$ cat src/rtl/reg_map_pkg.sv
// Peripheral address map and shared types for the CPU-side peripheral decoder.
// Pure declarations, no logic or latency of its own.
// No flow control here; consumers apply the decode during request capture.
package reg_map_pkg;

    // Region selectors on bus_addr[31:20]
    localparam logic [11:0] REGION_RST  = 12'hf80;
    localparam logic [11:0] REGION_ILA  = 12'hf81;
    localparam logic [11:0] REGION_SRAM = 12'hf82;

    // Offset of the reset-control register inside the local region
    localparam logic [19:0] R_RESET_CTRL = 20'h0_0000;

    // Read data returned for unmapped or timed-out reads
    localparam logic [31:0] UNMAPPED_RDATA_DFLT = 32'hDEAD_BEEF;

    typedef enum logic [1:0] {
        TGT_LOCAL = 2'd0,
        TGT_ILA   = 2'd1,
        TGT_SRAM  = 2'd2,
        TGT_NONE  = 2'd3
    } tgt_e;

    typedef enum logic [1:0] {
        S_IDLE   = 2'd0,
        S_ACCESS = 2'd1,
        S_RESP   = 2'd2
    } bus_state_e;

    // Map a full byte address to the target that serves it; unmapped local
    // offsets fall out as TGT_NONE so the FSM has a single error path.
    function automatic tgt_e decode_tgt(input logic [31:0] addr);
        tgt_e t;
        case (addr[31:20])
            REGION_RST:  t = (addr[19:0] == R_RESET_CTRL) ? TGT_LOCAL : TGT_NONE;
            REGION_ILA:  t = TGT_ILA;
            REGION_SRAM: t = TGT_SRAM;
            default:     t = TGT_NONE;
        endcase
        return t;
    endfunction

endpackage

$ cat src/rtl/periph_bus_decoder_if.sv
// CPU native bus plus the two external target buses of the peripheral decoder.
// Wires only, no latency.
// CPU side is valid/ready; targets are sel/ready with sel held until ready.
interface periph_bus_decoder_if;

    // CPU request / response
    logic        bus_valid;
    logic [31:0] bus_addr;
    logic [31:0] bus_wdata;
    logic [3:0]  bus_wstrb;
    logic        bus_ready;
    logic [31:0] bus_rdata;
    logic        bus_err;

    // ILA target
    logic        ila_sel;
    logic [19:0] ila_addr;
    logic [31:0] ila_wdata;
    logic [3:0]  ila_wstrb;
    logic [31:0] ila_rdata;
    logic        ila_ready;

    // Scratch RAM target
    logic        sram_sel;
    logic [19:0] sram_addr;
    logic [31:0] sram_wdata;
    logic [3:0]  sram_wstrb;
    logic [31:0] sram_rdata;
    logic        sram_ready;

    // Decoder view
    modport slave (
        input  bus_valid, bus_addr, bus_wdata, bus_wstrb,
        output bus_ready, bus_rdata, bus_err,
        output ila_sel, ila_addr, ila_wdata, ila_wstrb,
        input  ila_rdata, ila_ready,
        output sram_sel, sram_addr, sram_wdata, sram_wstrb,
        input  sram_rdata, sram_ready
    );

    // CPU and target view
    modport master (
        output bus_valid, bus_addr, bus_wdata, bus_wstrb,
        input  bus_ready, bus_rdata, bus_err,
        input  ila_sel, ila_addr, ila_wdata, ila_wstrb,
        output ila_rdata, ila_ready,
        input  sram_sel, sram_addr, sram_wdata, sram_wstrb,
        output sram_rdata, sram_ready
    );

endinterface

$ cat src/rtl/rst_ctrl_reg.sv
// Byte-strobed local control register with zero-extended read-back.
// Write takes effect on the clock edge after we; read-back is combinational.
// No backpressure: a write is always accepted in the cycle we is high.
module rst_ctrl_reg #(
    parameter int             W    = 8,
    parameter logic [W-1:0]   INIT = '0
) (
    input  logic          clk,
    input  logic          rst,
    input  logic          we,
    input  logic [31:0]   wdata,
    input  logic [3:0]    wstrb,
    output logic [W-1:0]  q,
    output logic [31:0]   rdata
);

    logic [31:0] cur_ext;
    logic [31:0] nxt_ext;
    logic        unused_hi;

    // Merge strobed bytes over the current value in a full 32-bit view
    always_comb begin
        cur_ext        = '0;
        cur_ext[W-1:0] = q;
        nxt_ext        = cur_ext;
        for (int b = 0; b < 4; b++) begin
            if (wstrb[b]) begin
                nxt_ext[b*8 +: 8] = wdata[b*8 +: 8];
            end
        end
    end

    // Bits above W have no storage; writes to them are discarded
    assign unused_hi = ^nxt_ext;
    assign rdata     = cur_ext;

    // Register update
    always_ff @(posedge clk) begin
        if (rst) begin
            q <= INIT;
        end else if (we) begin
            q <= nxt_ext[W-1:0];
        end
    end

endmodule

$ cat src/rtl/periph_bus_decoder.sv
// Routes CPU accesses to ILA, scratch RAM or the local reset-control register.
// Latency valid->ready: 2 cycles local/unmapped, 2 + target wait for external.
// One access in flight; CPU holds valid until the one-cycle ready strobe.
module periph_bus_decoder
    import reg_map_pkg::*;
#(
    parameter int                     RST_CTRL_W     = 8,
    parameter logic [RST_CTRL_W-1:0]  RST_CTRL_INIT  = '0,
    parameter int                     TIMEOUT_CYCLES = 256,
    parameter logic [31:0]            UNMAPPED_RDATA = UNMAPPED_RDATA_DFLT
) (
    input  logic                   clk,
    input  logic                   rst,
    periph_bus_decoder_if.slave    bif,
    output logic [RST_CTRL_W-1:0]  rst_ctrl
);

    localparam logic [1:0] ST_IDLE   = S_IDLE;
    localparam logic [1:0] ST_ACCESS = S_ACCESS;
    localparam logic [1:0] ST_RESP   = S_RESP;

    // TIMEOUT_CYCLES-1 always fits in clog2(TIMEOUT_CYCLES) bits for values >= 2
    localparam int                 CNT_W    = $clog2(TIMEOUT_CYCLES);
    localparam logic [CNT_W-1:0]   CNT_LAST = CNT_W'(TIMEOUT_CYCLES - 1);

    logic [1:0]        state_q;
    tgt_e              tgt_q;
    logic [19:0]       addr_q;
    logic [31:0]       wdata_q;
    logic [3:0]        wstrb_q;
    logic [CNT_W-1:0]  cnt_q;
    logic [31:0]       rdata_q;
    logic              err_q;

    logic              in_access;
    logic              is_read;
    logic              tgt_ready;
    logic [31:0]       tgt_rdata;
    logic              reg_we;
    logic [31:0]       reg_rdata;

    assign in_access = (state_q == ST_ACCESS);
    assign is_read   = (wstrb_q == 4'b0000);

    // Only the selected target's ready/rdata are observed; the other is ignored
    always_comb begin
        tgt_ready = 1'b0;
        tgt_rdata = '0;
        case (tgt_q)
            TGT_ILA: begin
                tgt_ready = bif.ila_ready;
                tgt_rdata = bif.ila_rdata;
            end
            TGT_SRAM: begin
                tgt_ready = bif.sram_ready;
                tgt_rdata = bif.sram_rdata;
            end
            default: begin
                tgt_ready = 1'b0;
                tgt_rdata = '0;
            end
        endcase
    end

    // Local register writes commit during the single ACCESS cycle
    assign reg_we = in_access && (tgt_q == TGT_LOCAL) && !is_read;

    rst_ctrl_reg #(
        .W    (RST_CTRL_W),
        .INIT (RST_CTRL_INIT)
    ) u_rst_ctrl_reg (
        .clk   (clk),
        .rst   (rst),
        .we    (reg_we),
        .wdata (wdata_q),
        .wstrb (wstrb_q),
        .q     (rst_ctrl),
        .rdata (reg_rdata)
    );

    // Request capture, target wait with timeout, and registered response
    always_ff @(posedge clk) begin
        if (rst) begin
            state_q <= ST_IDLE;
            tgt_q   <= TGT_NONE;
            addr_q  <= '0;
            wdata_q <= '0;
            wstrb_q <= '0;
            cnt_q   <= '0;
            rdata_q <= '0;
            err_q   <= 1'b0;
        end else begin
            case (state_q)
                ST_IDLE: begin
                    if (bif.bus_valid) begin
                        addr_q  <= bif.bus_addr[19:0];
                        wdata_q <= bif.bus_wdata;
                        wstrb_q <= bif.bus_wstrb;
                        tgt_q   <= decode_tgt(bif.bus_addr);
                        cnt_q   <= '0;
                        err_q   <= 1'b0;
                        state_q <= ST_ACCESS;
                    end
                end
                ST_ACCESS: begin
                    case (tgt_q)
                        TGT_ILA, TGT_SRAM: begin
                            // Ready is checked first so a late ready beats the timeout
                            if (tgt_ready) begin
                                rdata_q <= is_read ? tgt_rdata : '0;
                                err_q   <= 1'b0;
                                state_q <= ST_RESP;
                            end else if (cnt_q == CNT_LAST) begin
                                rdata_q <= is_read ? UNMAPPED_RDATA : '0;
                                err_q   <= 1'b1;
                                state_q <= ST_RESP;
                            end else begin
                                cnt_q <= cnt_q + 1'b1;
                            end
                        end
                        TGT_LOCAL: begin
                            rdata_q <= is_read ? reg_rdata : '0;
                            err_q   <= 1'b0;
                            state_q <= ST_RESP;
                        end
                        default: begin
                            rdata_q <= is_read ? UNMAPPED_RDATA : '0;
                            err_q   <= 1'b1;
                            state_q <= ST_RESP;
                        end
                    endcase
                end
                ST_RESP: begin
                    cnt_q   <= '0;
                    state_q <= ST_IDLE;
                end
                default: begin
                    state_q <= ST_IDLE;
                end
            endcase
        end
    end

    // Response strobe and error pulse are confined to the RESP cycle
    assign bif.bus_ready = (state_q == ST_RESP);
    assign bif.bus_err   = (state_q == ST_RESP) && err_q;
    assign bif.bus_rdata = rdata_q;

    // Targets only ever see latched request fields
    assign bif.ila_sel    = in_access && (tgt_q == TGT_ILA);
    assign bif.ila_addr   = addr_q;
    assign bif.ila_wdata  = wdata_q;
    assign bif.ila_wstrb  = wstrb_q;

    assign bif.sram_sel   = in_access && (tgt_q == TGT_SRAM);
    assign bif.sram_addr  = addr_q;
    assign bif.sram_wdata = wdata_q;
    assign bif.sram_wstrb = wstrb_q;

endmodule

$ cat src/flat_wrapper.sv
// flat-port wrapper written by rule: the top's interface ports become plain ports
module periph_bus_decoder_flat import reg_map_pkg::*;
#(
    parameter int                     RST_CTRL_W     = 8,
    parameter logic [RST_CTRL_W-1:0]  RST_CTRL_INIT  = '0,
    parameter int                     TIMEOUT_CYCLES = 256,
    parameter logic [31:0]            UNMAPPED_RDATA = UNMAPPED_RDATA_DFLT
)
  (clk, rst, rst_ctrl, bif_bus_valid, bif_bus_addr, bif_bus_wdata, bif_bus_wstrb, bif_bus_ready, bif_bus_rdata, bif_bus_err, bif_ila_sel, bif_ila_addr, bif_ila_wdata, bif_ila_wstrb, bif_ila_rdata, bif_ila_ready, bif_sram_sel, bif_sram_addr, bif_sram_wdata, bif_sram_wstrb, bif_sram_rdata, bif_sram_ready);
  periph_bus_decoder_if bif_i ();
  input  logic clk;
  input  logic rst;
  output logic [RST_CTRL_W-1:0] rst_ctrl;
  input wire logic [$bits(bif_i.bus_valid)-1:0] bif_bus_valid;
  input wire logic [$bits(bif_i.bus_addr)-1:0] bif_bus_addr;
  input wire logic [$bits(bif_i.bus_wdata)-1:0] bif_bus_wdata;
  input wire logic [$bits(bif_i.bus_wstrb)-1:0] bif_bus_wstrb;
  output wire logic [$bits(bif_i.bus_ready)-1:0] bif_bus_ready;
  output wire logic [$bits(bif_i.bus_rdata)-1:0] bif_bus_rdata;
  output wire logic [$bits(bif_i.bus_err)-1:0] bif_bus_err;
  output wire logic [$bits(bif_i.ila_sel)-1:0] bif_ila_sel;
  output wire logic [$bits(bif_i.ila_addr)-1:0] bif_ila_addr;
  output wire logic [$bits(bif_i.ila_wdata)-1:0] bif_ila_wdata;
  output wire logic [$bits(bif_i.ila_wstrb)-1:0] bif_ila_wstrb;
  input wire logic [$bits(bif_i.ila_rdata)-1:0] bif_ila_rdata;
  input wire logic [$bits(bif_i.ila_ready)-1:0] bif_ila_ready;
  output wire logic [$bits(bif_i.sram_sel)-1:0] bif_sram_sel;
  output wire logic [$bits(bif_i.sram_addr)-1:0] bif_sram_addr;
  output wire logic [$bits(bif_i.sram_wdata)-1:0] bif_sram_wdata;
  output wire logic [$bits(bif_i.sram_wstrb)-1:0] bif_sram_wstrb;
  input wire logic [$bits(bif_i.sram_rdata)-1:0] bif_sram_rdata;
  input wire logic [$bits(bif_i.sram_ready)-1:0] bif_sram_ready;
  assign bif_i.bus_valid = bif_bus_valid;
  assign bif_i.bus_addr = bif_bus_addr;
  assign bif_i.bus_wdata = bif_bus_wdata;
  assign bif_i.bus_wstrb = bif_bus_wstrb;
  assign bif_bus_ready = bif_i.bus_ready;
  assign bif_bus_rdata = bif_i.bus_rdata;
  assign bif_bus_err = bif_i.bus_err;
  assign bif_ila_sel = bif_i.ila_sel;
  assign bif_ila_addr = bif_i.ila_addr;
  assign bif_ila_wdata = bif_i.ila_wdata;
  assign bif_ila_wstrb = bif_i.ila_wstrb;
  assign bif_i.ila_rdata = bif_ila_rdata;
  assign bif_i.ila_ready = bif_ila_ready;
  assign bif_sram_sel = bif_i.sram_sel;
  assign bif_sram_addr = bif_i.sram_addr;
  assign bif_sram_wdata = bif_i.sram_wdata;
  assign bif_sram_wstrb = bif_i.sram_wstrb;
  assign bif_i.sram_rdata = bif_sram_rdata;
  assign bif_i.sram_ready = bif_sram_ready;
  periph_bus_decoder #(.RST_CTRL_W(RST_CTRL_W), .RST_CTRL_INIT(RST_CTRL_INIT), .TIMEOUT_CYCLES(TIMEOUT_CYCLES), .UNMAPPED_RDATA(UNMAPPED_RDATA)) u_core (.clk(clk), .rst(rst), .bif(bif_i), .rst_ctrl(rst_ctrl));
endmodule
$ cat config.mk
export PLATFORM = asap7
export DESIGN_NAME = periph_bus_decoder_flat
export DESIGN_NICKNAME = d
export VERILOG_FILES = /design/src/rtl/reg_map_pkg.sv /design/src/rtl/periph_bus_decoder_if.sv /design/src/rtl/rst_ctrl_reg.sv /design/src/rtl/periph_bus_decoder.sv /design/src/flat_wrapper.sv
export SDC_FILE = /design/constraint.sdc
export NUM_CORES = 1
export LEC_CHECK = 0
export ABC_AREA = 1
export BUFFER_PORTS_ARGS = -buffer_cell BUFx4_ASAP7_75t_R
export CELL_PAD_IN_SITES_DETAIL_PLACEMENT = 1
export CELL_PAD_IN_SITES_GLOBAL_PLACEMENT = 2
export CORE_ASPECT_RATIO = 0.9
export CORE_UTILIZATION = 26
export CORNER = BC
export CTS_BUF_LIST = BUFx16f_ASAP7_75t_R
export DETAILED_ROUTE_END_ITERATION = 6
export PLACE_DENSITY = 0.74
export SYNTH_ARGS = -nofsm -noshare
export SYNTH_HDL_FRONTEND = slang
export SYNTH_SLANG_ARGS = --single-unit
export TNS_END_PERCENT = 50
$ cat constraint.sdc
# times in ps, capacitances in fF
create_clock -name clk -period 174 [get_ports clk]
set_input_delay 8.7 -clock clk [delete_from_list [all_inputs] [get_ports clk]]
set_output_delay 8.7 -clock clk [all_outputs]
set_load 1 [all_outputs]
$ cat asap7_excerpts/config.mk
# Excerpt of asap7/config.mk
# A value set with ?= is a default, which the design's own settings replace.
export DONT_USE_CELLS          = *x1p*_ASAP7* *xp*_ASAP7*
export DONT_USE_CELLS          += SDF* ICG*
export IO_PLACER_H             ?= M4
export IO_PLACER_V             ?= M5
export MIN_ROUTING_LAYER       ?= M2
export MIN_CLK_ROUTING_LAYER   ?= M4
export MAX_ROUTING_LAYER       ?= M7
$ cat asap7_excerpts/tech.lef
# Excerpt of asap7/lef/asap7_tech_1x_201209.lef
LAYER M2
  TYPE ROUTING ;
  DIRECTION HORIZONTAL ;
  WIDTH 0.018 ;
  PITCH 0.045 0.036 ;
END M2
LAYER M3
  TYPE ROUTING ;
  DIRECTION VERTICAL ;
  PITCH 0.036 ;
  WIDTH 0.018 ;
END M3
LAYER M4
  TYPE ROUTING ;
  DIRECTION HORIZONTAL ;
  PITCH 0.048 ;
  WIDTH 0.024 ;
END M4
LAYER M5
  TYPE ROUTING ;
  DIRECTION VERTICAL ;
  PITCH 0.048 ;
  WIDTH 0.024 ;
END M5
LAYER M6
  TYPE ROUTING ;
  DIRECTION HORIZONTAL ;
  PITCH 0.064 ;
  WIDTH 0.032 ;
END M6
LAYER M7
  TYPE ROUTING ;
  DIRECTION VERTICAL ;
  PITCH 0.064 ;
  WIDTH 0.032 ;
  TYPE ROUTING ;
  DIRECTION VERTICAL ;
END M7
# Excerpt of asap7/lef/asap7sc7p5t_28_R_1x_220121a.lef
SITE asap7sc7p5t
  CLASS CORE ;
  SIZE 0.054 BY 0.270 ;
END asap7sc7p5t
$ cat asap7_excerpts/setRC.tcl
# Excerpt of asap7/setRC.tcl
# Resistance in kohm and capacitance in fF, per um of wire. Final timing uses extracted values instead.
set_layer_rc -layer M2 -resistance 4.62311E-02 -capacitance 1.84542E-01
set_layer_rc -layer M3 -resistance 3.63251E-02 -capacitance 1.53955E-01
set_layer_rc -layer M4 -resistance 2.03083E-02 -capacitance 1.89434E-01
set_layer_rc -layer M5 -resistance 1.93005E-02 -capacitance 1.71593E-01
set_layer_rc -layer M6 -resistance 1.18619E-02 -capacitance 1.76146E-01
set_layer_rc -layer M7 -resistance 1.25311E-02 -capacitance 1.47030E-01
set_wire_rc -signal -resistance 3.23151E-02 -capacitance 1.73323E-01
set_wire_rc -clock -resistance 5.13971E-02 -capacitance 1.44549E-01
$ cat asap7_excerpts/cells.lib
/* An excerpt, not the whole library; the values are those that the flow read. It holds, for a
   selection of cell families, the type with the most instances after synthesis of run 1. Some cells
   of the worst setup path after layout of run 1 are included. Delay tables are given for some arcs
   of that path, cut to the rows and columns near its slews and loads. Of an arc's conditions, only
   those that set its delay on the path are kept. Units and nominal conditions, the same in each
   file, are given once. Everything else is left out. */
/* asap7/lib/NLDM/asap7sc7p5t_INVBUF_RVT_FF_nldm_220122.lib.gz */
library (asap7sc7p5t_INVBUF_RVT_FF_nldm_211120) {
  delay_model : table_lookup;
  capacitive_load_unit (1,ff);
  leakage_power_unit : "1pW";
  time_unit : "1ps";
  voltage_unit : "1V";
  input_threshold_pct_fall : 50;
  input_threshold_pct_rise : 50;
  nom_temperature : 0;
  nom_voltage : 0.77;
  output_threshold_pct_fall : 50;
  output_threshold_pct_rise : 50;
  slew_lower_threshold_pct_fall : 10;
  slew_lower_threshold_pct_rise : 10;
  slew_upper_threshold_pct_fall : 90;
  slew_upper_threshold_pct_rise : 90;
  operating_conditions (PVT_0P77V_0C) {
    process : 1;
    temperature : 0;
    voltage : 0.77;
  }
  lu_table_template (delay_template_7x7_x1) {
    variable_1 : input_net_transition;
    variable_2 : total_output_net_capacitance;
  }
  cell (BUFx2_ASAP7_75t_R) {
    area : 0.0729;
    leakage_power () {
      value : 86.9786;
    }
    pin (Y) {
      direction : output;
      function : "A";
    }
    pin (A) {
      direction : input;
      capacitance : 0.577042;
    }
  }
  cell (BUFx6f_ASAP7_75t_R) {
    area : 0.1458;
    pin (Y) {
      direction : output;
      function : "A";
      timing () {
        related_pin : "A";
        timing_sense : positive_unate;
        timing_type : combinational;
        cell_fall (delay_template_7x7_x1) {
          index_1 ("20, 40");
          index_2 ("2.88, 5.76, 11.52");
          values ( \
            "16.4406, 18.0847, 20.795", \
            "20.8547, 22.59, 25.426" \
          );
        }
      }
    }
    pin (A) {
      direction : input;
      capacitance : 1.33316;
    }
  }
  cell (INVx1_ASAP7_75t_R) {
    area : 0.04374;
    leakage_power () {
      value : 32.6162;
    }
    pin (Y) {
      direction : output;
      function : "!A";
      timing () {
        related_pin : "A";
        timing_sense : negative_unate;
        timing_type : combinational;
        cell_rise (delay_template_7x7_x1) {
          index_1 ("10, 20, 40");
          index_2 ("0.72, 1.44");
          values ( \
            "6.61307, 8.77241", \
            "8.68634, 11.5546", \
            "11.5826, 15.3862" \
          );
        }
      }
    }
    pin (A) {
      direction : input;
      capacitance : 0.683716;
    }
  }
}
/* asap7/lib/NLDM/asap7sc7p5t_OA_RVT_FF_nldm_211120.lib.gz */
library (asap7sc7p5t_OA_RVT_FF_nldm_211120) {
  lu_table_template (delay_template_7x7_x1) {
    variable_1 : input_net_transition;
    variable_2 : total_output_net_capacitance;
  }
  cell (OA21x2_ASAP7_75t_R) {
    area : 0.10206;
    leakage_power () {
      value : 118.393;
    }
    pin (Y) {
      direction : output;
      function : "(A1 * B) + (A2 * B)";
      timing () {
        related_pin : "B";
        timing_sense : positive_unate;
        timing_type : combinational;
        when : "(A1 * !A2)";
        cell_rise (delay_template_7x7_x1) {
          index_1 ("5, 10, 20");
          index_2 ("1.44, 2.88");
          values ( \
            "16.2206, 18.7715", \
            "17.1387, 19.688", \
            "18.9316, 21.4773" \
          );
        }
      }
    }
    pin (A1) {
      direction : input;
      capacitance : 0.618357;
    }
    pin (A2) {
      direction : input;
      capacitance : 0.64849;
    }
    pin (B) {
      direction : input;
      capacitance : 0.636321;
    }
  }
}
/* asap7/lib/NLDM/asap7sc7p5t_SIMPLE_RVT_FF_nldm_211120.lib.gz */
library (asap7sc7p5t_SIMPLE_RVT_FF_nldm_250407) {
  lu_table_template (delay_template_7x7) {
    variable_1 : input_net_transition;
    variable_2 : total_output_net_capacitance;
  }
  cell (NOR2x1_ASAP7_75t_R) {
    area : 0.08748;
    cell_leakage_power : 45.8729;
    leakage_power () {
      value : 45.8729;
    }
    pin (Y) {
      direction : output;
      function : "(!A * !B)";
    }
    pin (A) {
      direction : input;
      capacitance : 1.08944;
    }
    pin (B) {
      direction : input;
      capacitance : 1.10419;
    }
  }
  cell (NOR2x2_ASAP7_75t_R) {
    area : 0.1458;
    pin (Y) {
      direction : output;
      function : "(!A * !B)";
      timing () {
        related_pin : "A";
        timing_sense : negative_unate;
        timing_type : combinational;
        cell_rise (delay_template_7x7) {
          index_1 ("5, 10");
          index_2 ("2.88, 5.76");
          values ( \
            "8.7579, 12.5229", \
            "10.0268, 13.8147" \
          );
        }
      }
    }
    pin (A) {
      direction : input;
      capacitance : 2.10831;
    }
    pin (B) {
      direction : input;
      capacitance : 2.22658;
    }
  }
}
/* asap7/lib/NLDM/asap7sc7p5t_SEQ_RVT_FF_nldm_220123.lib */
library (asap7sc7p5t_SEQ_RVT_FF_nldm_220123) {
  lu_table_template (delay_template_7x7) {
    variable_1 : input_net_transition;
    variable_2 : total_output_net_capacitance;
  }
  cell (DFFHQNx1_ASAP7_75t_R) {
    area : 0.2916;
    leakage_power () {
      value : 150.698;
    }
    pin (QN) {
      direction : output;
      function : "IQN";
      timing () {
        related_pin : "CLK";
        timing_sense : non_unate;
        timing_type : rising_edge;
        cell_fall (delay_template_7x7) {
          index_1 ("10, 20");
          index_2 ("1.44, 2.88, 5.76, 11.52");
          values ( \
            "37.3171, 43.095, 51.954, 66.7169", \
            "40.0331, 45.8049, 54.6668, 69.46" \
          );
        }
      }
    }
    pin (CLK) {
      direction : input;
      capacitance : 0.52201;
    }
    pin (D) {
      direction : input;
      capacitance : 0.62135;
    }
    ff (IQN,IQNN) {
      clocked_on : "CLK";
      next_state : "!D";
    }
  }
}
* Use of the excerpt's cells after synthesis of run 1
Cells by type:
- OA21x2 | count 137, area of all instances 13.982 um^2
- INVx1 | count 122, area of all instances 5.336 um^2
- DFFHQNx1 | count 109, area of all instances 31.784 um^2
- BUFx2 | count 93, area of all instances 6.780 um^2
- NOR2x1 | count 45, area of all instances 3.937 um^2
- NOR2x2 | count 6, area of all instances 0.875 um^2
- BUFx6f | count 3, area of all instances 0.437 um^2
- types not in the excerpt (22) | count 194, area of all instances 23.109 um^2
- total | count 709, area of all instances 86.241 um^2

* Cell delays on the worst setup path of the routed design of run 1
Loads are pin plus wire capacitance. Wire resistance can move a delay away from a plain table lookup.
Start of the path: path kind flip-flop to flip-flop, clock arrival at the launching flip-flop 40.6 ps
Arc by arc:
- DFFHQNx1 | timing arc CLK to QN, edge in and out rise to fall, input wire delay 0.0 ps, input slew 12.0 ps, output load 4.24 fF, cell delay 47.7 ps, arrival at the output 88.3 ps
- BUFx6f | timing arc A to Y, edge in and out fall to fall, input wire delay 0.3 ps, input slew 32.6 ps, output load 5.76 fF, cell delay 20.7 ps, arrival at the output 109.2 ps
- NOR2x2 | timing arc A to Y, edge in and out fall to rise, input wire delay 0.4 ps, input slew 9.4 ps, output load 4.91 fF, cell delay 12.5 ps, arrival at the output 122.1 ps
- NOR2x2 | timing arc B to Y, edge in and out rise to fall, input wire delay 0.2 ps, input slew 20.0 ps, output load 3.82 fF, cell delay 12.8 ps, arrival at the output 135.1 ps
- INVx1 | timing arc A to Y, edge in and out fall to rise, input wire delay 0.4 ps, input slew 17.2 ps, output load 1.20 fF, cell delay 9.8 ps, arrival at the output 145.3 ps
- AND2x4 | timing arc B to Y, edge in and out rise to rise, input wire delay 0.1 ps, input slew 11.9 ps, output load 10.24 fF, cell delay 20.6 ps, arrival at the output 166.1 ps
- BUFx6f | timing arc A to Y, edge in and out rise to rise, input wire delay 1.5 ps, input slew 21.8 ps, output load 7.42 fF, cell delay 17.6 ps, arrival at the output 185.2 ps
- OA21x2 | timing arc B to Y, edge in and out rise to rise, input wire delay 1.7 ps, input slew 12.9 ps, output load 1.14 fF, cell delay 17.1 ps, arrival at the output 204.0 ps
- NOR2x1 | timing arc B to Y, edge in and out rise to fall, input wire delay 0.1 ps, input slew 8.3 ps, output load 1.35 fF, cell delay 8.3 ps, arrival at the output 212.4 ps
- OAI22x1 | timing arc A1 to Y, edge in and out fall to rise, input wire delay 0.1 ps, input slew 12.1 ps, output load 0.77 fF, cell delay 9.0 ps, arrival at the output 221.5 ps
End of the path: arrival time 221.6 ps, data required time 200.2 ps, path slack -21.3 ps

==> metrics.json, run 1 <==
{
  "run_status": "finished, violations left",
  "failed_checks": "negative setup slack",
  "core_footprint_um2": 326,
  "setup_total_negative_slack_ps": -761,
  "grt_max_degree": 34,
  "peakVddDrop_v": 0.00946,
  "crit_path_launch": "u_core.tgt_q[0]",
  "post_synth.cell_area_avg_um2": 0.122,
  "diodes": 0,
  "insertion_delay_ps": 41,
  "worstHoldStart": "bif_sram_rdata[20]",
  "cp_top_family": "simple AND/OR/NAND/NOR gates",
  "crit-reg2reg-launch": "u_core.tgt_q[0]",
  "worst_path_buffer_plus_inverter_count": 3,
  "syn2layout_area_growth_pct": 55.1,
  "holdWs_ps": 2.43,
  "routed_length_per_instance_um": 2.12,
  "hold_viol_final": 0,
  "num_vias": 7527,
  "yosysTopAreaCellShare": 0.369,
  "filler_cell_count": 2059,
  "rrSetupSlack_ps": -21,
  "chipHeight_um": 19.3,
  "die_area_um2": 409,
  "overflow": 0,
  "power_density_mw_per_mm2": 22400,
  "report.power.total_mw": 3.00,
  "worst_ep_arrival_time_ps": 222,
  "synth_warnings": 1,
  "fp.dieW_um": 21.2,
  "fmax_mhz": 5120,
  "worst_hold_path.num_cells": 4,
  "number_of_global_route_vias_before_repair": 7531,
  "rows": 63,
  "grt_use_total": 0.0766,
  "drt-vias-per-instance": 6.11,
  "placed_wire_length_estimate_um": 1960,
  "numCtsBuffers": 9,
  "worst_path_max_delay_cell": "DFFHQNx1_ASAP7_75t_R",
  "placed_area_um2": 118,
  "yosys.cell_count.top_type": "OA21x2_ASAP7_75t_R",
  "worst_setup_path_start_kind": "flip-flop",
  "numPortBuffers": 292,
  "final-max-slew-violation-count": 0,
  "period_share": 1.12,
  "compound_gate_portion_of_the_synthesized_area": 0.322,
  "rsz0062_at_grt": "yes",
  "total_non_filler_cell_area_in_the_finished_layout_um2": 134,
  "worst-path-stages": 9,
  "clock_tree.htree_level_count": 3,
  "numClockSinks": 109,
  "synth_async_sr_flop_share": 0,
  "synth_adder_area_share": 0,
  "yosys-top-cells-count": "OA21x2_ASAP7_75t_R, INVx1_ASAP7_75t_R, DFFHQNx1_ASAP7_75t_R, BUFx2_ASAP7_75t_R, NOR2x1_ASAP7_75t_R",
  "initial_core_util": 0.264,
  "final_layout_size_suffix_gt1_frac": 0.625,
  "wirelength_um": 2620,
  "worst-setup-path-type": "flip-flop to flip-flop",
  "period_needed_ps": 195,
  "synth_top_cells_by_area": "DFFHQNx1_ASAP7_75t_R, OA21x2_ASAP7_75t_R, BUFx2_ASAP7_75t_R",
  "cp_max_fo": 9,
  "multi_input_comb_area_um2": 42.1,
  "worst_setup_path_end_kind": "flip-flop",
  "final-setup-viol-count": 50,
  "synth.cell_area_um2": 86.2,
  "dr.pass1.iters": 4,
  "clock-skew-final_ps": 5.89,
  "synth-main-ff-cell": "DFFHQNx1_ASAP7_75t_R",
  "tightest_slew_ps": 49.2,
  "drc": 0,
  "routabilityCongestion": 0.556,
  "instance_count_of_the_mapped_netlist": 709,
  "synth_comb_area_leader": "compound AO/OA/AOI/OAI gates",
  "hp_class": "input pin to flip-flop",
  "leakagePower_nw": 90.9,
  "drtAntennaViolNets": 0,
  "drc_violation_total_after_the_first_tritonroute_iteration": 86,
  "post_layout_nonfiller_instances": 1232,
  "synth-seq-area-share": 0.369,
  "setup.worst_path.end": "u_core.bif.bus_rdata[31]",
  "post_synth_and_or_nand_nor_area_fraction": 0.148,
  "grt_first_pass_wirelength_um": 3970,
  "slowest_delay_ps": 48,
  "ff_latch_area_um2": 31.8,
  "layout.core_utilization": 0.410,
  "post_place_setup_slack_ps": -21.7,
  "fin_nets": 1238,
  "post_synth_xor_area_fraction": 0.00558,
  "worstPathCellList": "BUFx6f, NOR2x2, NOR2x2, INVx1, AND2x4, BUFx6f, OA21x2, NOR2x1, OAI22x1",
  "cp_data_required_time_ps": 200,
  "max-slew-margin-rel": 0.846,
  "clkSlewWorstSetupHoldPaths_ps": 12,
  "r2r-end": "u_core.bif.bus_rdata[31]",
  "ys_seq_elements": 109,
  "buffer_cell_driving_the_clock_tree_root": "BUFx16f_ASAP7_75t_R",
  "drv.max_cap_violation_count": 0,
  "clock_tree_from_tritoncts": "done",
  "clock_tree.buffer_depth": 2,
  "post-route-worst-setup-slack_ps": -21.3,
  "postSynthNetCount": 846,
  "worst_r2r_path_depth": 9,
  "dpl.cell_count": 1081,
  "netlist-cell-type-count": 29,
  "io_pins": 293,
  "synth_top_area_cell": "DFFHQNx1_ASAP7_75t_R"
}
[per-layer routing]
layer	routed length [um]	vias up	global-route usage
M1	-	3038	-
M2	1110	3951	0.175
M3	1110	416	0.138
M4	265	122	0.0389
M5	128	0	0.0246
M6	0	0	0
M7	0	-	0
[layout by cell type (no fill, tap or decap), types with 7 or more instances in the layout]
master                instances
AO21x1_ASAP7_75t_R           11
NOR2x1_ASAP7_75t_R           45
OA21x2_ASAP7_75t_R          137
OA211x2_ASAP7_75t_R           8
NAND2x1_ASAP7_75t_R          17
OAI22x1_ASAP7_75t_R          29
OAI21x1_ASAP7_75t_R          16
BUFx16f_ASAP7_75t_R          10
BUFx3_ASAP7_75t_R            36
INVx1_ASAP7_75t_R           119
AND3x1_ASAP7_75t_R           14
AOI22x1_ASAP7_75t_R           8
AOI21x1_ASAP7_75t_R          13
BUFx4_ASAP7_75t_R           291
BUFx6f_ASAP7_75t_R           26
AO22x1_ASAP7_75t_R           23
DFFHQNx1_ASAP7_75t_R        105
BUFx2_ASAP7_75t_R           124
OR2x2_ASAP7_75t_R             7
NAND3x1_ASAP7_75t_R           7
[what timing repair did]
item                                    4_1_cts  5_1_grt
hold endpoints to repair                     70        2
pin swaps                                     4       24
gates resized for setup                      24       21
hold buffers                                122        2
gates cloned                                  2        3
setup buffers                                 5        1
endpoints found under the setup margin       52       71
[area by class of cell]
cell class	count	share of cell area
clock inverters	6	0.00392
multi-input cells	373	0.315
clock buffers	10	0.0240
flip-flops and latches	109	0.238
inverters	126	0.0422
well taps	126	0.0275
repair buffers	482	0.350
[worst min path at each step]
stage | slack [ps] | endpoint
detailed placement | 31 | u_core.bif.ila_wdata[3]
global route | 0.8 | u_core.bif.bus_rdata[20]
floorplan | 14 | u_core.bif.ila_addr[0]
CTS | 0.09 | u_core.bif.bus_rdata[22]
finish | 2 | u_core.bif.bus_rdata[20]
global placement | 31 | u_core.bif.ila_wdata[18]
[worst reg2reg max path, stage delays in order (launching register included)]
cell and delay, ps:
DFFHQNx1_ASAP7_75t_R 48, BUFx6f_ASAP7_75t_R 21, NOR2x2_ASAP7_75t_R 13, NOR2x2_ASAP7_75t_R 13
INVx1_ASAP7_75t_R 10, AND2x4_ASAP7_75t_R 21, BUFx6f_ASAP7_75t_R 19, OA21x2_ASAP7_75t_R 19
NOR2x1_ASAP7_75t_R 8, OAI22x1_ASAP7_75t_R 9
[registers in the layout, summed over array words and instances, names as in the netlist]
name and cells:
u_core.bif.bus_rdata 32, u_core.bif.ila_wdata 32, u_core.bif.ila_addr 20, u_core.cnt_q 8, u_core.u_rst_ctrl_reg.q 8, u_core.bif.ila_wstrb 4
u_core.state_q 2, u_core.tgt_q 2, u_core.err_q 1
[report_power, final]
group          total, mW  internal (mW)  switching (mW)
clock              0.951          0.543           0.408
combinational      0.975          0.572           0.403
sequential          1.08           1.04          0.0341
total               3.00           2.16           0.845
[kinds of logic (layout without fill, tap and decap cells)]
| group | after synthesis | count (layout) |
|---|---|---|
| AND/OR/NAND/NOR | 124 | 124 |
| AO/OA/AOI/OAI | 246 | 246 |
| flip-flops | 109 | 109 |
| buffers and inverters | 227 | 624 |
| XOR/XNOR | 3 | 3 |
No activity file was read; power rests on OpenSTA's default activity.
==> run 2: changes to the inputs <==
--- a/config.mk
+++ b/config.mk
@@ -5,7 +5,6 @@
 export SDC_FILE = /design/constraint.sdc
 export NUM_CORES = 1
 export LEC_CHECK = 0
-export ABC_AREA = 1
 export BUFFER_PORTS_ARGS = -buffer_cell BUFx4_ASAP7_75t_R
 export CELL_PAD_IN_SITES_DETAIL_PLACEMENT = 1
 export CELL_PAD_IN_SITES_GLOBAL_PLACEMENT = 2
@@ -14,7 +13,7 @@
 export CORNER = BC
 export CTS_BUF_LIST = BUFx16f_ASAP7_75t_R
 export DETAILED_ROUTE_END_ITERATION = 6
-export PLACE_DENSITY = 0.74
+export PLACE_DENSITY = 0.75
 export SYNTH_ARGS = -nofsm -noshare
 export SYNTH_HDL_FRONTEND = slang
 export SYNTH_SLANG_ARGS = --single-unit
==> run 2 against run 1 <==
The run still ends with negative setup slack unresolved. Critical path depth decreased by 3. Register-to-register slack got worse by 11 ps. Largest cell class unchanged. Clock power decreased by 3.8%. Die area decreased by 4.2%. Maximum frequency decreased by 5.2%. Global-route usage increased by 0.25 points. Sequential power about the same. Final area decreased by 9.7%. Highest routed layer unchanged. Largest power group unchanged. Via count decreased by 5.8%. Utilization decreased by 2.4 points.
==> metrics.json, run 2 <==
{
  "synth-seq-area-share": 0.387,
  "synth.cell_area_um2": 82.2,
  "ys_seq_elements": 109,
  "chipHeight_um": 18.9,
  "wirelength_um": 2600,
  "clock_tree_from_tritoncts": "done",
  "dpl.cell_count": 1060,
  "buffer_cell_driving_the_clock_tree_root": "BUFx16f_ASAP7_75t_R",
  "power_density_mw_per_mm2": 21800,
  "compound_gate_portion_of_the_synthesized_area": 0.292,
  "period_needed_ps": 206,
  "post_synth_xor_area_fraction": 0,
  "post_layout_nonfiller_instances": 1109,
  "drc": 0,
  "post_place_setup_slack_ps": -35.2,
  "worst_setup_path_start_kind": "flip-flop",
  "synth_top_cells_by_area": "DFFHQNx1_ASAP7_75t_R, OA211x2_ASAP7_75t_R, INVx1_ASAP7_75t_R",
  "worst_ep_arrival_time_ps": 233,
  "max-slew-margin-rel": 0.797,
  "hp_class": "input pin to flip-flop",
  "clock_tree.htree_level_count": 3,
  "leakagePower_nw": 85.1,
  "synth_async_sr_flop_share": 0,
  "grt_first_pass_wirelength_um": 3900,
  "netlist-cell-type-count": 32,
  "switching_share": 0.260,
  "yosys-top-cells-count": "INVx1_ASAP7_75t_R, DFFHQNx1_ASAP7_75t_R, BUFx2_ASAP7_75t_R, OA211x2_ASAP7_75t_R, OR2x2_ASAP7_75t_R",
  "io_pins": 293,
  "drc_violation_total_after_the_first_tritonroute_iteration": 188,
  "cp_max_fo": 6,
  "diodes": 0,
  "dr.pass1.iters": 4,
  "grt_use_total": 0.0792,
  "total_switching_power_mw": 0.686,
  "core_footprint_um2": 313,
  "report.power.total_mw": 2.63,
  "num_vias": 7093,
  "worst-setup-path-type": "flip-flop to flip-flop",
  "yosysTopAreaCellShare": 0.387,
  "postSynthNetCount": 825,
  "drt-vias-per-instance": 6.40,
  "power.share.sequential": 0.398,
  "rsz0062_at_grt": "yes",
  "worst_hold_path.num_cells": 3,
  "cp_data_required_time_ps": 201,
  "synth_warnings": 1,
  "insertion_delay_ps": 41,
  "clkPwrFrac": 0.347,
  "drtAntennaViolNets": 0,
  "mostFrequentLayoutCell": "BUFx4_ASAP7_75t_R",
  "peakVddDrop_v": 0.00805,
  "numClockSinks": 109,
  "routed_length_per_instance_um": 2.34,
  "overflow": 0,
  "synth_comb_area_leader": "compound AO/OA/AOI/OAI gates",
  "hold_viol_final": 0,
  "drv.max_cap_violation_count": 0,
  "instance_count_of_the_mapped_netlist": 688,
  "die_area_um2": 391,
  "final-setup-viol-count": 45,
  "final_cell_mix": "BUFx4_ASAP7_75t_R, INVx1_ASAP7_75t_R, DFFHQNx1_ASAP7_75t_R",
  "fp.dieW_um": 20.7,
  "syn2layout_area_growth_pct": 46.9,
  "run_status": "finished, violations left",
  "worst_setup_path_end_kind": "flip-flop",
  "numPortBuffers": 292,
  "synth_top_area_cell": "DFFHQNx1_ASAP7_75t_R",
  "total_non_filler_cell_area_in_the_finished_layout_um2": 121,
  "failed_checks": "negative setup slack",
  "fin_nets": 1117,
  "holdWs_ps": 4.74,
  "post_synth.cell_area_avg_um2": 0.120,
  "final_layout_size_suffix_gt1_frac": 0.620,
  "final-max-slew-violation-count": 0,
  "numCtsBuffers": 9,
  "synth-main-ff-cell": "DFFHQNx1_ASAP7_75t_R",
  "power.share.combinational": 0.254,
  "routabilityCongestion": 0.583,
  "number_of_global_route_vias_before_repair": 6906,
  "post-route-worst-setup-slack_ps": -32.1,
  "power_report.internal_total_mw": 1.95,
  "clock-skew-final_ps": 4.93,
  "worst_r2r_path_depth": 6,
  "fmax_mhz": 4850,
  "rows": 62,
  "yosys.cell_count.top_type": "INVx1_ASAP7_75t_R",
  "initial_core_util": 0.263,
  "placed_area_um2": 114,
  "tightest_slew_ps": 65.0,
  "post_synth_and_or_nand_nor_area_fraction": 0.139,
  "clkSlewWorstSetupHoldPaths_ps": 12,
  "layout.core_utilization": 0.386,
  "setup_total_negative_slack_ps": -1107,
  "synth_adder_area_share": 0,
  "period_share": 1.18,
  "clock_tree.buffer_depth": 2,
  "grt_max_degree": 36,
  "placed_wire_length_estimate_um": 2080
}
run 2: worst max-delay path, cell delays in order (launching register included):
cell and delay, ps:
DFFHQNx1_ASAP7_75t_R 38, OR5x1_ASAP7_75t_R 37, OR4x1_ASAP7_75t_R 31, OA21x2_ASAP7_75t_R 19
OR3x2_ASAP7_75t_R 35, BUFx6f_ASAP7_75t_R 20, OAI22x1_ASAP7_75t_R 11
run 2: timing repair:
item	4_1_cts	5_1_grt
setup endpoints to repair	45	47
hold buffers	29	0
pin swaps	8	3
setup buffers	2	0
gates cloned	2	0
endpoints found under the hold margin	8	0
gates resized for setup	7	8
run 2: final cells by class:
class                           count  area [um2]
Multi-Input combinational cell    312        35.6
Inverter                          163        7.16
Tap cell                          124        3.62
Fill cell                        1930         192
Timing Repair Buffer              385        38.8
Sequential cell                   109        31.8
Clock buffer                        9        2.89
Clock inverter                      7       0.919
run 2: final timing paths:
path | start | end | slack [ps]
setup / recovery | u_core.cnt_q[4] | u_core.bif.bus_rdata[13] | -32
hold / removal | rst | u_core.bif.bus_rdata[27] | 5
setup reg to reg | u_core.cnt_q[4] | u_core.bif.bus_rdata[13] | -32
hold reg to reg | u_core.bif.bus_rdata[28] | u_core.bif.bus_rdata[28] | 36
run 2: power groups by stage:
stage	clock, mW	combinational, mW	sequential, mW
floorplan	0	0.358	1.08
global placement	0	0.662	1.08
detailed placement	0	0.663	1.08
CTS	0.932	0.678	1.05
global route	0.955	0.701	1.05
finish	0.915	0.670	1.05
run 2: cell families after synthesis:
| group | after synthesis |
|---|---|
| buffers and inverters | 267 |
| AOI/OAI and AO/OA | 189 |
| DFF | 109 |
| and+or+nand+nor | 123 |
run 2: per-layer routing:
layer / global-route usage / wire length [um]
M2: 0.184 / 1100
M3: 0.135 / 1050
M4: 0.0508 / 341
M5: 0.0224 / 99
M6: 0 / 0
M7: 0 / 0
==> run 3: changes to the inputs <==
--- a/config.mk
+++ b/config.mk
@@ -14,6 +14,7 @@
 export CTS_BUF_LIST = BUFx16f_ASAP7_75t_R
 export DETAILED_ROUTE_END_ITERATION = 6
 export PLACE_DENSITY = 0.75
+export RECOVER_POWER = 100
 export SYNTH_ARGS = -nofsm -noshare
 export SYNTH_HDL_FRONTEND = slang
 export SYNTH_SLANG_ARGS = --single-unit
==> run 3 against run 2 <==
The run still ends with negative setup slack unresolved. Maximum frequency about the same. Sequential power about the same. Die area stayed put. Register-to-register slack hardly changed. Clock power is essentially flat. Via count barely moved. Worst hold slack is essentially flat. Non-clock buffer count is the same. Critical path depth unchanged. Largest power group unchanged. Sequential cell count stayed put. First-iteration DRC count did not move.
==> metrics.json, run 3 (synthesis gave the netlist of run 2 again) <==
{
  "buffer_cell_driving_the_clock_tree_root": "BUFx16f_ASAP7_75t_R",
  "run_status": "finished, violations left",
  "clock_tree.buffer_depth": 2,
  "rows": 62,
  "numPortBuffers": 292,
  "core_footprint_um2": 313,
  "io_pins": 293,
  "post_place_setup_slack_ps": -35.2,
  "grt_first_pass_wirelength_um": 3900,
  "wirelength_um": 2600,
  "tightest_slew_ps": 64.9,
  "diodes": 0,
  "cp_max_fo": 6,
  "rsz0062_at_grt": "yes",
  "placed_wire_length_estimate_um": 2080,
  "drt-vias-per-instance": 6.39,
  "fin_nets": 1117,
  "numClockSinks": 109,
  "syn2layout_area_growth_pct": 46.6,
  "peakVddDrop_v": 0.00805,
  "failed_checks": "negative setup slack",
  "worst_ep_arrival_time_ps": 233,
  "drc": 0,
  "max-slew-margin-rel": 0.797,
  "clock_tree.htree_level_count": 3,
  "routabilityCongestion": 0.583,
  "grt_use_total": 0.0792,
  "leakagePower_nw": 84.8,
  "clock-skew-final_ps": 4.93,
  "clock_tree_from_tritoncts": "done",
  "filler_cell_count": 1936,
  "dr.pass1.iters": 4,
  "worst_path_max_delay_cell": "DFFHQNx1_ASAP7_75t_R",
  "drtAntennaViolNets": 0,
  "clkSlewWorstSetupHoldPaths_ps": 12,
  "insertion_delay_ps": 41,
  "worstPathCellList": "OR5x1, OR4x1, OA21x2, OR3x2, BUFx6f, OAI22x1",
  "multi_input_comb_area_um2": 35.6,
  "holdWs_ps": 4.74,
  "final-setup-viol-count": 45,
  "final_layout_size_suffix_gt1_frac": 0.619,
  "hold_viol_final": 0,
  "chipHeight_um": 18.9,
  "cp_data_required_time_ps": 201,
  "mostFrequentLayoutCell": "BUFx4_ASAP7_75t_R",
  "worst_setup_path_end_kind": "flip-flop",
  "worst_setup_path_start_kind": "flip-flop",
  "ff_latch_area_um2": 31.8,
  "slowest_delay_ps": 38,
  "final_cell_mix": "BUFx4_ASAP7_75t_R, INVx1_ASAP7_75t_R, DFFHQNx1_ASAP7_75t_R",
  "period_share": 1.18,
  "drc_violation_total_after_the_first_tritonroute_iteration": 188,
  "post-route-worst-setup-slack_ps": -32.1,
  "die_area_um2": 391,
  "power_density_mw_per_mm2": 21800,
  "fmax_mhz": 4850,
  "fp.dieW_um": 20.7,
  "routed_length_per_instance_um": 2.34,
  "numCtsBuffers": 9,
  "final-max-slew-violation-count": 0,
  "number_of_global_route_vias_before_repair": 6906,
  "period_needed_ps": 206,
  "worst-setup-path-type": "flip-flop to flip-flop",
  "initial_core_util": 0.263,
  "grt_max_degree": 36,
  "hp_class": "input pin to flip-flop",
  "overflow": 0,
  "num_vias": 7089,
  "drv.max_cap_violation_count": 0
}
run 3: cell types whose count changed in the layout (fill, tap and decap cells not counted):
| cell | change |
|---|---|
| OR3x2_ASAP7_75t_R | -1 |
| BUFx6f_ASAP7_75t_R | -2 |
| BUFx2_ASAP7_75t_R | +8 |
| BUFx4f_ASAP7_75t_R | +1 |
| BUFx3_ASAP7_75t_R | -7 |
| OR3x1_ASAP7_75t_R | +1 |
run 3: layout make-up:
class                   instances  area share
inverters                     163      0.0594
multi-input cells             312       0.295
well taps                     124      0.0300
clock buffers                   9      0.0239
repair buffers                385       0.320
flip-flops and latches        109       0.264
clock inverters                 7     0.00762
run 3: final timing paths:
kind                                  from                       end  slack (ps)  cells after the start
setup reg to reg           u_core.cnt_q[4]  u_core.bif.bus_rdata[13]         -32                      6
hold / removal                         rst  u_core.bif.bus_rdata[27]           5                      3
setup / recovery           u_core.cnt_q[4]  u_core.bif.bus_rdata[13]         -32                      6
hold reg to reg   u_core.bif.bus_rdata[28]  u_core.bif.bus_rdata[28]          36                      1
run 3: critical path, delay by kind of cell (launching register included):
family                 cells  cell delay [ps]
AO/OA/AOI/OAI              2               30
AND/OR/NAND/NOR            3              103
flip-flops                 1               38
buffers and inverters      1               20
run 3: repair_timing:
action / CTS / global route
hold endpoints to repair: 8 / 0
pin swaps: 8 / 3
cloned: 2 / 0
setup endpoints to repair: 45 / 47
resized for setup: 7 / 8
hold buffers: 29 / 0
setup buffers: 2 / 0
run 3: report_power, final:
group	internal [mW]	total, mW	leakage [nW]	switching, mW
Combinational	0.420	0.666	63.6	0.246
Sequential	1.02	1.05	17.7	0.0263
Clock	0.502	0.916	3.50	0.414
run 3: layer usage:
metal	track usage	vias up	wire, um
M6	0	0	0
M3	0.135	457	1050
M7	0	-	0
M1	-	2826	-
M4	0.0508	125	341
M2	0.184	3681	1100
M5	0.0224	0	100
run 3: per-stage QoR:
stage	utilization	setup TNS, ps	area, um2	std cells	power, mW
final	0.386	-1107	121	1109	2.63
after global routing	0.386	-1269	121	1109	2.70
after CTS	0.385	-1072	120	1109	2.66
after detailed placement	0.365	-1211	114	1060	1.74
after global placement	0.365	-1112	114	1060	1.74
after floorplan	-	-2091	82.5	688	1.43
